### config.mk
export PLATFORM = asap7
export DESIGN_NAME = dram_addr_mux_ctl_flat
export DESIGN_NICKNAME = d
export VERILOG_FILES = /design/src/rtl/dram_addr_mux_ctl_if.sv /design/src/rtl/dram_addr_mux_ctl.sv /design/src/flat_wrapper.sv
export SDC_FILE = /design/constraint.sdc
export NUM_CORES = 1
export LEC_CHECK = 0
export BUFFER_PORTS_ARGS = -buffer_cell BUFx2_ASAP7_75t_R
export CAP_MARGIN = 40
export CELL_PAD_IN_SITES_DETAIL_PLACEMENT = 0
export CELL_PAD_IN_SITES_GLOBAL_PLACEMENT = 2
export CORE_MARGIN = 3
export CORE_UTILIZATION = 33
export CORNER = BC
export CTS_CLUSTER_DIAMETER = 50
export DETAILED_ROUTE_END_ITERATION = 12
export HOLD_SLACK_MARGIN = 5.0
export PLACE_DENSITY = 0.91
export SLEW_MARGIN = 15
export SYNTH_ARGS = -nofsm -noshare
export SYNTH_HDL_FRONTEND = slang
export SYNTH_SLANG_ARGS = --single-unit
### constraint.sdc
# times in ps, capacitances in fF
create_clock -name clk -period 200 [get_ports clk]
set_input_delay 10 -clock clk [delete_from_list [all_inputs] [get_ports clk]]
set_output_delay 10 -clock clk [all_outputs]
set_load 1 [all_outputs]
### src/rtl/dram_addr_mux_ctl_if.sv
// dram_addr_mux_ctl_if: CPU request/response and DRAM strobe bundle for the address mux controller
interface dram_addr_mux_ctl_if #(
  parameter int ROW_W  = 7,
  parameter int DATA_W = 8
);
  logic                  req;
  logic [2*ROW_W-1:0]    addr;
  logic                  we;
  logic                  ack;
  logic [DATA_W-1:0]     rdata;
  logic                  busy;
  logic [ROW_W-1:0]      ma;
  logic                  ras_n;
  logic                  cas_n;
  logic                  we_n;
  logic [DATA_W-1:0]     dram_q;
  logic                  ref_overrun;
  modport master (output req, addr, we, dram_q,
                  input  ack, rdata, busy, ma, ras_n, cas_n, we_n, ref_overrun);
  modport slave  (input  req, addr, we, dram_q,
                  output ack, rdata, busy, ma, ras_n, cas_n, we_n, ref_overrun);
endinterface

### src/rtl/dram_addr_mux_ctl.sv
// dram_addr_mux_ctl: DRAM row/column mux and RAS/CAS sequencer; RAS-only refresh built when DRAM_REFRESH_EN is defined
module dram_addr_mux_ctl #(
  parameter int ROW_W      = 7,
  parameter int DATA_W     = 8,
  parameter int CAS_CYCLES = 2,
  parameter int PRE_CYCLES = 2,
  parameter int REF_PERIOD = 64
) (
  input logic               clk,
  input logic               rst,
  dram_addr_mux_ctl_if.slave bus
);
  typedef enum logic [2:0] {IDLE, ROW, COL, CAS, PRE, REF, RPRE} state_t;
  localparam int CW = $clog2(CAS_CYCLES + PRE_CYCLES + 2);
  if (CAS_CYCLES < 1 || PRE_CYCLES < 1 || REF_PERIOD < 2) begin : g_bad_params
    $error("dram_addr_mux_ctl: CAS_CYCLES/PRE_CYCLES must be >= 1 and REF_PERIOD >= 2");
  end
  state_t           state, nxt;
  logic [CW-1:0]    cnt, dur;
  logic             last;
  logic [ROW_W-1:0] row_l, col_l, ref_row;
  logic             we_l, ref_pend;
  // cnt restarts on every state change, so it measures time spent in the current state
  always_comb begin
    dur  = state == CAS ? CW'(CAS_CYCLES) :
           (state == PRE || state == RPRE) ? CW'(PRE_CYCLES) :
           state == REF ? CW'(CAS_CYCLES + 1) : CW'(1);
    last = cnt == dur - CW'(1);
  end
  always_ff @(posedge clk) begin
    if (rst) begin
      state     <= IDLE;
      cnt       <= '0;
      row_l     <= '0;
      col_l     <= '0;
      we_l      <= 1'b0;
      bus.rdata <= '0;
    end else begin
      state <= nxt;
      cnt   <= nxt != state ? '0 : cnt + 1'b1;
      if (state == IDLE && nxt == ROW) begin
        row_l <= bus.addr[2*ROW_W-1:ROW_W];
        col_l <= bus.addr[ROW_W-1:0];
        we_l  <= bus.we;
      end
      if (state == CAS && last && !we_l) bus.rdata <= bus.dram_q;
    end
  end
  always_comb begin
    nxt = state;
    case (state)
      IDLE:    nxt = ref_pend ? REF : bus.req ? ROW : IDLE;
      ROW:     nxt = COL;
      COL:     nxt = CAS;
      CAS:     nxt = last ? PRE : CAS;
      PRE:     nxt = last ? IDLE : PRE;
      REF:     nxt = last ? RPRE : REF;
      RPRE:    nxt = last ? IDLE : RPRE;
      default: nxt = IDLE;
    endcase
  end
  always_comb begin
    bus.busy  = state != IDLE;
    bus.ras_n = !(state inside {ROW, COL, CAS, REF});
    bus.cas_n = state != CAS;
    bus.we_n  = (state == COL || state == CAS) ? ~we_l : 1'b1;
    bus.ma    = state == ROW ? row_l :
                (state == COL || state == CAS) ? col_l :
                state == REF ? ref_row : '0;
    bus.ack   = state == PRE && cnt == '0;
  end
`ifdef DRAM_REFRESH_EN
  localparam int TW = REF_PERIOD > 2 ? $clog2(REF_PERIOD) : 1;
  logic [TW-1:0] timer;
  logic          wrap, take, overrun;
  assign wrap = timer == TW'(REF_PERIOD - 1);
  assign take = state == IDLE && ref_pend;
  // a wrap that lands while a request is still waiting (and not being taken) loses one refresh
  always_ff @(posedge clk) begin
    if (rst) begin
      timer    <= '0;
      ref_pend <= 1'b0;
      ref_row  <= '0;
      overrun  <= 1'b0;
    end else begin
      timer    <= wrap ? '0 : timer + 1'b1;
      ref_pend <= wrap | (ref_pend & ~take);
      if (wrap && ref_pend && !take) overrun <= 1'b1;
      if (state == REF && last) ref_row <= ref_row + 1'b1;
    end
  end
  assign bus.ref_overrun = overrun;
`else
  assign ref_pend        = 1'b0;
  assign ref_row         = '0;
  assign bus.ref_overrun = 1'b0;
`endif
endmodule

### src/flat_wrapper.sv
// flat-port wrapper written by rule: the top's interface ports become plain ports
module dram_addr_mux_ctl_flat 
#(
  parameter int ROW_W      = 7,
  parameter int DATA_W     = 8,
  parameter int CAS_CYCLES = 2,
  parameter int PRE_CYCLES = 2,
  parameter int REF_PERIOD = 64
)
  (clk, rst, bus_req, bus_addr, bus_we, bus_dram_q, bus_ack, bus_rdata, bus_busy, bus_ma, bus_ras_n, bus_cas_n, bus_we_n, bus_ref_overrun);
  dram_addr_mux_ctl_if #(.ROW_W(ROW_W), .DATA_W(DATA_W)) bus_i ();
  input logic clk;
  input logic rst;
  input wire logic [$bits(bus_i.req)-1:0] bus_req;
  input wire logic [$bits(bus_i.addr)-1:0] bus_addr;
  input wire logic [$bits(bus_i.we)-1:0] bus_we;
  input wire logic [$bits(bus_i.dram_q)-1:0] bus_dram_q;
  output wire logic [$bits(bus_i.ack)-1:0] bus_ack;
  output wire logic [$bits(bus_i.rdata)-1:0] bus_rdata;
  output wire logic [$bits(bus_i.busy)-1:0] bus_busy;
  output wire logic [$bits(bus_i.ma)-1:0] bus_ma;
  output wire logic [$bits(bus_i.ras_n)-1:0] bus_ras_n;
  output wire logic [$bits(bus_i.cas_n)-1:0] bus_cas_n;
  output wire logic [$bits(bus_i.we_n)-1:0] bus_we_n;
  output wire logic [$bits(bus_i.ref_overrun)-1:0] bus_ref_overrun;
  assign bus_i.req = bus_req;
  assign bus_i.addr = bus_addr;
  assign bus_i.we = bus_we;
  assign bus_i.dram_q = bus_dram_q;
  assign bus_ack = bus_i.ack;
  assign bus_rdata = bus_i.rdata;
  assign bus_busy = bus_i.busy;
  assign bus_ma = bus_i.ma;
  assign bus_ras_n = bus_i.ras_n;
  assign bus_cas_n = bus_i.cas_n;
  assign bus_we_n = bus_i.we_n;
  assign bus_ref_overrun = bus_i.ref_overrun;
  dram_addr_mux_ctl #(.ROW_W(ROW_W), .DATA_W(DATA_W), .CAS_CYCLES(CAS_CYCLES), .PRE_CYCLES(PRE_CYCLES), .REF_PERIOD(REF_PERIOD)) u_core (.clk(clk), .rst(rst), .bus(bus_i));
endmodule
## Yosys cells after proc, flatten, opt, wreduce, memory -nomap -nowiden

Cells that the tools add are included.

- Flip-flop bits (word level): 29
- Bits of input ports: 26
- Output and inout port bits: 21
- Word-level logic and storage cells: 44

- $add $sub $neg: 2
- Eq/ne operators: 10
- Multiplexer cells: 12
- Bitwise logic cells: 1
- Reduce and logical (&&, ||, !) cells: 13

Operator list:

| operator | number |
|---|---|
| one-hot mux 3 bit (7 select lines) | 1 |
| two-way mux 3 bit | 5 |
| two-way mux 7 bit | 2 |
| == test 3 bit (second input constant) | 3 |
| == test 3 x 1 -> 1 bit (second input constant) | 2 |
| == test 3 x 2 -> 1 bit (second input constant) | 2 |
| logical NOT 3 bit | 2 |
| logical AND 1 bit | 4 |
| two-way mux 2 bit | 2 |
| nonzero test 4 bit | 1 |
| adder 3 x 1 -> 3 bit (second input constant) | 1 |
| == test 3 bit | 1 |
| != test 3 x 2 -> 1 bit (second input constant) | 1 |
| != test 3 bit | 1 |
| nonzero test 3 bit | 1 |
| subtractor 3 x 1 -> 3 bit (second input constant) | 1 |
| logical NOT 1 bit | 2 |
| logical OR 1 bit | 2 |
| two-way mux 1 bit | 2 |
| OR reduction 2 bit | 1 |
| inverter 1 bit | 1 |

## Logic depth before layout (Yosys ltp)

Gate-level depths: netlist (run 1).

- Word-level depth: 10
- Depth in mapped cells: 7
- Depth with buffers taken out: 5

## Worst setup path after synthesis (run 1)

No wires, ideal clock.

- Kind: register to register
- Start point: register u_core.state[0]
- End point: register u_core.bus.rdata[5] (netlist name)
- Setup time: 15.2 ps
- Data arrival time: 173.9 ps
- Data required time: 184.8 ps
- Path slack: 11.0 ps
- Cell stages (with the launch flop): 8
- Path buffers: 2
- Period minus slack after synthesis: 189.0 ps
- Cell sequence: DFFHQNx1 > OR3x1 > AND3x2 > OR5x1 > BUFx6f > BUFx12f > NAND2x1 > OA211x2

- Word-level cells in the longest chain between the ends: 8
- Elaborated cells between the ends (all ways): 12
- Classes of those cells: 1 x add/sub; 5 x eq/ne; 3 x mux; 3 x reduce/logical

RTL lines:

| what | RTL line | source |
|---|---|---|
| start, declared | dram_addr_mux_ctl.sv:18 | `state_t state, nxt;` |
| start signal, assigned | dram_addr_mux_ctl.sv:39 | `state <= nxt;` |
| == test 3 bit, on equally long branches | dram_addr_mux_ctl.sv:27, dram_addr_mux_ctl.sv:26 |  |
| two-way mux 2 bit or logical OR 1 bit (tied branches) | dram_addr_mux_ctl.sv:27, dram_addr_mux_ctl.sv:26 |  |
| two-way mux 3 bit | dram_addr_mux_ctl.sv:26 | `(state == PRE \|\| state == RPRE) ? CW'(PRE_CYCLES) :` |
| two-way mux 3 bit | dram_addr_mux_ctl.sv:25 | `dur = state == CAS ? CW'(CAS_CYCLES) :` |
| subtractor 3 x 1 -> 3 bit | dram_addr_mux_ctl.sv:28 | `last = cnt == dur - CW'(1);` |
| == test 3 bit | dram_addr_mux_ctl.sv:28 |  |
| logical AND 1 bit * (2 in series) | dram_addr_mux_ctl.sv:46 | `if (state == CAS && last && !we_l) bus.rdata <= bus.dram_q;` |

Every way passes the cells marked *; elsewhere a longest branch is shown, timed or not.
A chain may end at the register's enable or synchronous reset.

## Worst setup path after layout (run 1)

- Start point: register u_core.state[1]
- End point: output port bus_ma[1]

- Word-level cells in the longest chain between the ends: 4
- Elaborated cells between the ends (all ways): 6
- Classes of those cells: 3 x eq/ne; 2 x mux; 1 x reduce/logical

RTL lines:

| what | RTL line | source |
|---|---|---|
| == test 3 x 2 -> 1 bit | dram_addr_mux_ctl.sv:68 | `(state == COL \|\| state == CAS) ? col_l :` |
| logical OR 1 bit | dram_addr_mux_ctl.sv:68 |  |
| two-way mux 7 bit | dram_addr_mux_ctl.sv:68 |  |
| two-way mux 7 bit * | dram_addr_mux_ctl.sv:67 | `bus.ma = state == ROW ? row_l :` |
| end, declared | flat_wrapper.sv:21 | `output wire logic [$bits(bus_i.ma)-1:0] bus_ma;` |

Marked as above.

==> results of run 1 <==
placed cells by master, fill, tap and decap left out, drive strengths merged, types with 2 or more instances in the layout:
| cell type | count |
|---|---|
| BUF | 110 |
| DFFHQN | 29 |
| NAND2 | 28 |
| OA211 | 24 |
| INV | 17 |
| OAI22 | 8 |
| OR3 | 8 |
| NOR2 | 5 |
| AO21 | 5 |
| AND3 | 5 |
| OAI21 | 3 |
| OA21 | 3 |
| OR5 | 2 |
| XNOR2 | 2 |
| AND2 | 2 |
state kept, by name (all words and copies together) (netlist names):
| signal | count |
|---|---|
| u_core.bus.rdata | 8 |
| u_core.row_l | 7 |
| u_core.state | 3 |
| u_core.col_l | 7 |
| u_core.cnt | 3 |
| u_core.we_l | 1 |
power by group:
part           internal (mW)  switching [mW]
sequential             0.248          0.0177
clock                  0.112          0.0793
combinational         0.0987          0.0820
total                  0.458           0.179
per-layer routing:
| metal | global-route usage (%) | vias up | routed length, um |
|---|---|---|---|
| M1 | - | 759 | - |
| M2 | 7.04 | 978 | 200 |
| M3 | 5.65 | 89 | 230 |
| M4 | 2.28 | 24 | 79 |
| M5 | 2.06 | 0 | 42 |
| M6 | 0 | 0 | 0 |
| M7 | 0 | - | 0 |
through the flow:
| step | setup TNS, ps | utilization (%) | setup slack, ps | hold WS [ps] | area [um^2] |
|---|---|---|---|---|---|
| after global placement | 0 | 41.7 | 15.4 | 32.5 | 26.3 |
| final | 0 | 49.1 | 7.27 | 7.13 | 30.9 |
| after global routing | -0.514 | 49.1 | -0.514 | 6.85 | 30.9 |
| after floorplan | 0 | - | 11.0 | 17.5 | 21.6 |
| after CTS | 0 | 48.9 | 2.80 | 5.89 | 30.8 |
| after detailed placement | 0 | 41.7 | 12.7 | 32.6 | 26.3 |
worst min-delay path: stages:
cell     delay [ps]
BUFx2            10
BUFx2            14
AO221x1          14
NOR2x1            7
path summary, 6_finish.rpt:
kind | start | end | slack [ps]
hold / removal | rst | u_core.state[1] | 7
hold reg to reg | u_core.bus.rdata[3] | u_core.bus.rdata[3] | 58
setup / recovery | u_core.state[1] | bus_ma[1] | 7
setup reg to reg | u_core.state[1] | u_core.bus.rdata[2] | 10
cell type report:
type / instances / area, um^2
flip-flops and latches: 29 / 8.47
repair buffers: 103 / 7.95
tie cells: 1 / 0.0437
multi-input cells: 103 / 11.1
well taps: 58 / 1.69
clock buffers: 7 / 0.919
inverters: 17 / 0.758
fillers: 350 / 32.1
synth_stat cells:
library cell / instances
AND3x1: 4
AND3x2: 1
INVx1: 17
AOI22x1: 1
XNOR2x2: 2
NOR2x1: 5
OAI21x1: 3
NAND2x1: 28
XOR2x2: 1
TIELOx1: 1
AO211x2: 1
OR5x1: 2
OAI22x1: 8
BUFx12f: 1
OR3x1: 8
AOI211x1: 1
OR2x2: 1
OA211x2: 24
AO33x2: 1
DFFHQNx1: 29
BUFx2: 8
AO21x1: 5
AND2x2: 2
AO32x1: 1
BUFx6f: 1
AO221x1: 1
BUFx3: 4
OA21x2: 3
kinds of logic after synthesis:
kind of cell | share of synthesized area [%]
AOI/OAI and AO/OA | 27.8
xor gates and xnor gates | 2.23
buffers and inverters | 9.64
DFF | 39.1
other | 0.202
and+or+nand+nor | 21.0
what timing repair did:
action,in CTS,in global routing
resized for setup,4,2
endpoints found under the hold margin,26,0
cloned,0,1
pin swaps,1,2
setup endpoints to repair,7,7
setup buffers,1,0
hold buffers,47,0
==> flow_summary.toml, run 1 <==
[global_route]
grt-ovfl-total = 0
grt_pass1_vias = 1788
grt_max_degree = 26
grt_first_pass_wirelength_um = 861
grt_usage_pct = 3.43

[synth]
yosys_warnings = 1
syn-num-nets = 190
synthTopCellsByArea = "DFFHQNx1 (39%), OA211x2 (13%), NAND2x1 (11%)"
synth-seq-area-share_pct = 39.1
ys_types = 28
avgSynthCellArea_um2 = 0.132
yosysTopAreaCellShare_pct = 39.1
synthCells = 164
synth_area_leader_cell = "DFFHQNx1"
ys_seq_elements = 29
syn_area_um2 = 21.6

[route]
drt-wirelength-per-cell_um = 1.74
drt_iter0_drc = 36
drt_first_pass_iters = 4
drc = 0
via_per_inst = 5.82
ant_nets = 0
finalWirelength_um = 553
vias = 1850

[critical_path]
required_ps = 190
r2r_cells = 7
cp_max_fo = 8
path_class = "reg -> out"
worst-path-buf-inv = 3
crit_chain = "BUFx6f -> INVx2 -> OR3x2 -> OAI22x1 -> BUFx2"
cp_data_arrival_time_ps = 183
start_kind = "register"
end_kind = "primary output"
crit_cells = 5
critPathTopFamily = "flip-flops"
slowest_stage = "DFFHQNx2"
critPathMaxStageDelay_ps = 46

[floorplanning]
initial_core_util_pct = 34.3
core_area_um2 = 63.0
die_w_um = 14.1
die_h_um = 14.1
rows = 29
die_area_um2 = 199
io_pins = 47

[place]
dp_hpwl_um = 410
dp_cells = 262
place_congestion = 0.493
port_buffers = 45

[clock_network]
tritoncts = "built"
cts_max_level = 2
clk_latency_ps = 37
cts_buffer_depth = 2
clkTransAtPathRegs_ps = 21
cts-root-buf = "BUFx2"
clock_sinks = 29
numCtsBuffers = 5

[power_and_ir_drop]
total_power_mw = 0.637
p_leak_nw = 19.2
power.density_nw_per_um2 = 20600
ir_drop_mv = 3.76

[sta]
timing.final.crit_share_pct = 96.4
setup_viol = 0
hold_violations = 0
maxSlewViolCount = 0
slew_headroom_pct = 66.6
period_needed_ps = 193
rsz0062_at_grt = "true"
worst_pin_slew_ps = 107
max_freq_mhz = 5190
fin_skew_ps = 2.81

[finish]
layout-drive-gt1-share_pct = 57.7
layout.cells.non_filler = 318
nets = 286
diodes = 0
areaGrowthSynthToFinish_pct = 43.1

[status]
status = "finished, final reports clean"

[worst_hold_path]
hold_depth = 4
hold_class = "in -> reg"

[flow_run]
max-cap-violations = 0
Power figures use the tool's default switching activity.
==> run 2, diff against run 1 <==
REMOVE_ABC_BUFFERS = 1   (was not set)
==> flow_summary.toml, run 2 (synthesis results as in run 1) <==
[status]
status = "finished, final reports clean"

[floorplanning]
core_area_um2 = 63.0
io_pins = 47
die_area_um2 = 199
die_h_um = 14.1
die_w_um = 14.1
rows = 29
initial_core_util_pct = 34.3

[finish]
final_cell_mix = "BUFx2 (98), NAND2x1 (27), DFFHQNx1 (27), OA211x2 (24), INVx1 (16)"
largest_reg_flops = 8
layout.cells.non_filler = 319
areaGrowthSynthToFinish_pct = 41.1
final_common_cell = "BUFx2"
nets = 287
largest-register = "u_core.bus.rdata"
diodes = 0
top_regs = "u_core.bus.rdata: 8 flops, u_core.col_l: 7 flops, u_core.row_l: 7 flops"
nFillCells = 352
layout-drive-gt1-share_pct = 58.2

[global_route]
grt-ovfl-total = 0
grt_max_degree = 26
grt_usage_pct = 3.49
grt_first_pass_wirelength_um = 878
grt_pass1_vias = 1768

[critical_path]
end_kind = "register"
path_class = "reg -> reg"
required_ps = 228
cp_data_arrival_time_ps = 222
cp_max_fo = 16
start_kind = "register"

[sta]
timing.final.crit_share_pct = 96.9
rsz0062_at_grt = "false"
slew_headroom_pct = 68.0
setup_viol = 0
max_freq_mhz = 5160
fin_skew_ps = 2.19
period_needed_ps = 194
maxSlewViolCount = 0
worst_pin_slew_ps = 102
hold_violations = 0

[place]
dp_hpwl_um = 423
dp_cells = 263
place_congestion = 0.500
port_buffers = 45

[route]
drt-wirelength-per-cell_um = 1.76
wl_m3_um = 219
drc = 0
via_per_inst = 5.66
drt_first_pass_iters = 4
ant_nets = 0
dr.max_layer_used = "M5"
wl_m2_um = 209
drt_iter0_drc = 64
finalWirelength_um = 562
wl_m4_um = 95
vias = 1806

[power_and_ir_drop]
netSwitchingFraction_pct = 30.1
p_comb_share_pct = 31.4
ir_drop_mv = 3.52
power.density_nw_per_um2 = 18600
total_power_mw = 0.568
clkPwrFrac_pct = 21.8
cellInternalPower_mw = 0.397
p_leak_nw = 18.7
power_switching_mw = 0.171
seqPwrFrac_pct = 46.8

[clock_network]
cts_max_level = 2
tritoncts = "built"
numCtsBuffers = 5
clk_latency_ps = 35
clkTransAtPathRegs_ps = 20
clock_sinks = 29
cts_buffer_depth = 2
cts-root-buf = "BUFx2"

[worst_hold_path]
hold_class = "in -> reg"

[flow_run]
max-cap-violations = 0
-- run 2: metal layers --
layer  global-route usage (%)  vias up
M6                          0        0
M1                          -      761
M2                       7.02      927
M5                       1.83        0
M7                          0        -
M4                       2.73       20
M3                       5.75       98
-- run 2: what timing repair did --
action / CTS / global route
hold endpoints to repair: 26 / 0
hold buffers: 47 / 0
gates resized for setup: 6 / 0
pin swaps: 1 / 1
setup buffers: 0 / 2
setup endpoints to repair: 7 / 7
-- run 2: final cells by class --
class	count	area, um^2	share of cell area (%)
multi-input cells	103	11.1	36.4
tie cells	1	0.0437	0.143
repair buffers	104	7.87	25.8
flip-flops and latches	29	8.49	27.8
well taps	58	1.69	5.54
inverters	17	0.758	2.48
clock buffers	7	0.554	1.82
-- run 2: worst max-delay path, cell delays in order, from the launching register on --
cell,delay [ps]
DFFHQNx2,47
BUFx3,19
OR3x1,20
AND3x2,15
OR5x1,35
BUFx6f,20
NAND2x1,9
OA211x2,20
-- run 2: through the flow --
| step | setup TNS, ps | setup WS (ps) | hold slack (ps) | area (um^2) | util, % |
|---|---|---|---|---|---|
| 2_1_floorplan | -355 | -25.1 | 17.5 | 20.3 | - |
| 3_3_place_gp | 0 | 16.9 | 32.5 | 26.2 | 41.6 |
| 3_5_place_dp | 0 | 16.1 | 32.6 | 26.2 | 41.6 |
| 4_1_cts | 0 | 0.537 | 5.51 | 30.3 | 48.2 |
| 5_1_grt | 0 | 0.732 | 6.10 | 30.5 | 48.4 |
| 6_report | 0 | 6.13 | 6.69 | 30.5 | 48.4 |
-- run 2: path summary, 6_finish.rpt --
| kind | startpoint | slack, ps | to | depth (start not counted) |
|---|---|---|---|---|
| worst min register to register | u_core.bus.rdata[4] | 57 | u_core.bus.rdata[4] | 2 |
| worst min-delay path | rst | 7 | u_core.state[1] | 4 |
| worst max register to register | u_core.state[1] | 6 | u_core.bus.rdata[2] | 7 |
| worst max-delay path | u_core.state[1] | 6 | u_core.bus.rdata[2] | 7 |
-- run 2: power groups by stage --
stage,Clock [mW],Combinational [mW],Sequential (mW)
final,0.124,0.178,0.266
after global routing,0.133,0.188,0.267
after CTS,0.126,0.176,0.267
after detailed placement,0,0.154,0.274
after global placement,0,0.154,0.274
after floorplan,0,0.102,0.281
==> run 3, diff against run 2 <==
ABC_AREA = 1   (was not set)
CORE_MARGIN = 1.2   (was 3)
CORE_UTILIZATION = 34   (was 33)
PLACE_DENSITY = 0.92   (was 0.91)
==> flow_summary.toml, run 3 <==
[status]
status = "finished, final reports clean"

[route]
drc = 0
vias = 1906
ant_nets = 0
drt-wirelength-per-cell_um = 1.39
finalWirelength_um = 485
via_per_inst = 5.48
drt_iter0_drc = 17
drt_first_pass_iters = 4

[sta]
rsz0062_at_grt = "true"
hold_violations = 0
maxSlewViolCount = 0
whs_ps = 13.4
tns_ps = 0
fin_skew_ps = 3.22
setup_viol = 0
timing.final.crit_share_pct = 97.9
worst_pin_slew_ps = 79.0
period_needed_ps = 196
slew_headroom_pct = 75.3
max_freq_mhz = 5110

[power_and_ir_drop]
power.density_nw_per_um2 = 18400
cellInternalPower_mw = 0.406
seqPwrFrac_pct = 43.1
p_leak_nw = 21.1
p_comb_share_pct = 34.8
clkPwrFrac_pct = 22.1
power_switching_mw = 0.209
netSwitchingFraction_pct = 33.9
ir_drop_mv = 4.08

[synth]
avgSynthCellArea_um2 = 0.129
yosys_warnings = 1
ys.flop_type = "DFFHQNx1"
yosysTopAreaCellShare_pct = 35.6
synthTopCellsByArea = "DFFHQNx1 (36%), NAND2x1 (8.1%), OA211x2 (7.9%)"
ys_top_cells_by_count = "INVx1 (30), DFFHQNx1 (29), NAND2x1 (22), OA211x2 (16)"
ys_seq_elements = 29
async_flop_share_pct = 0
synthCells = 184
synth.most_common_cell = "INVx1"
syn_area_um2 = 23.7
ys_types = 26
synth-seq-area-share_pct = 35.6
synth_area_leader_cell = "DFFHQNx1"

[worst_hold_path]
hold_depth = 5
hold_class = "in -> reg"

[global_route]
grt_first_pass_wirelength_um = 802
grt_pass1_vias = 1861
grt-ovfl-total = 0
grt_max_degree = 31
grt_usage_pct = 5.45

[floorplanning]
die_w_um = 10.8
io_pins = 47
rows = 30
die_area_um2 = 116
die_h_um = 10.8
initial_core_util_pct = 35.5
core_area_um2 = 66.9

[clock_network]
cts_max_level = 2
clk_latency_ps = 37
numCtsBuffers = 5
clock_sinks = 29
clkTransAtPathRegs_ps = 22
cts-root-buf = "BUFx2"
cts_buffer_depth = 2
tritoncts = "built"

[finish]
nets = 313
largest_reg_flops = 8
nFillCells = 363
areaGrowthSynthToFinish_pct = 40.6
diodes = 0
final_cell_mix = "BUFx2 (99), INVx1 (28), DFFHQNx1 (27), NAND2x1 (22), OA211x2 (16)"
top_regs = "u_core.bus.rdata: 8 flops, u_core.col_l: 7 flops, u_core.row_l: 7 flops"
final_common_cell = "BUFx2"
layout-drive-gt1-share_pct = 53.5
largest-register = "u_core.bus.rdata"

[critical_path]
end_kind = "register"
reg2reg_to = "u_core.bus.rdata[5]"
critPathCapture = "u_core.bus.rdata[5]"
cp_data_arrival_time_ps = 222
start_kind = "register"
rr_startpoint = "u_core.state[2]"
required_ps = 226
r2r_cells = 8
r2r_slack_ps = 4
path_class = "reg -> reg"
cp_max_fo = 8
cp-startpoint = "u_core.state[2]"

[flow_run]
max-cap-violations = 0

[place]
place_congestion = 0.531
dp_hpwl_um = 341
port_buffers = 45
run 3: cells by family (layout without fill, tap and decap cells):
group / after synthesis / in the layout / share of synthesized area, %
and+or+nand+nor: 55 / 55 / 26.7
AOI/OAI and AO/OA: 52 / 52 / 25.1
buffers and inverters: 43 / 147 / 9.71
DFF: 29 / 29 / 35.6
xor gates and xnor gates: 4 / 4 / 2.70
other: 1 / 1 / 0.184
run 3: power groups by stage:
stage	Combinational, mW	Clock (mW)	Sequential (mW)
5_1_grt	0.225	0.146	0.266
6_report	0.214	0.136	0.265
2_1_floorplan	0.135	0	0.280
3_5_place_dp	0.191	0	0.273
4_1_cts	0.214	0.137	0.265
3_3_place_gp	0.192	0	0.273
run 3: critical path, stage by stage, from the launching register on:
cell and delay (ps):
DFFHQNx2 53, BUFx6f 18, NAND2x2 11, OAI21x1 12
XOR2x2 30, NOR2x2 13, NAND2x2 22, OAI21x1 12
AOI21x1 9
run 3: worst min-delay path by stage:
stage          slack [ps]           from                  end
5_1_grt                12   bus_addr[11]      u_core.row_l[4]
6_report               13  bus_dram_q[7]  u_core.bus.rdata[7]
3_5_place_dp           32  bus_dram_q[3]  u_core.bus.rdata[3]
2_1_floorplan           5            rst  u_core.bus.rdata[0]
3_3_place_gp           32            rst  u_core.bus.rdata[7]
4_1_cts                13  bus_dram_q[7]  u_core.bus.rdata[7]
run 3: timing repair:
item / 4_1_cts / 5_1_grt
setup buffers: 2 / 1
hold buffers: 48 / 0
gates resized for setup: 3 / 1
endpoints found under the setup margin: 15 / 8
endpoints found under the hold margin: 23 / 0
gates cloned: 0 / 0
pin swaps: 1 / 2
run 3: metrics by stage:
| stage | cell area (um^2) | power (mW) | setup slack (ps) | util [%] | instances |
|---|---|---|---|---|---|
| 2_1_floorplan | 23.0 | 0.415 | -19.9 | - | 175 |
| 3_3_place_gp | 28.9 | 0.464 | -0.156 | 43.2 | 289 |
| 3_5_place_dp | 28.9 | 0.464 | 0.431 | 43.2 | 289 |
| 4_1_cts | 33.3 | 0.616 | 3.56 | 49.7 | 347 |
| 5_1_grt | 33.4 | 0.637 | -1.38 | 49.9 | 348 |
| 6_report | 33.4 | 0.615 | 4.25 | 49.9 | 348 |
run 3: final cells by class:
class,instances,area [um^2],share of cell area (%)
tie,1,0.0437,0.131
clock inverter,1,0.0729,0.218
timing repair buffer,105,7.95,23.8
inverter,34,1.59,4.76
multi-input combinational,111,12.9,38.8
tap,60,1.75,5.24
clock buffer,7,0.554,1.66
sequential,29,8.49,25.4
run 3: layer usage:
layer | routed length [um] | GRT usage, %
M7 | 0 | 0
M6 | 0 | 0
M5 | 22 | 2.26
M4 | 54 | 3.21
M3 | 213 | 9.74
M2 | 195 | 11.7
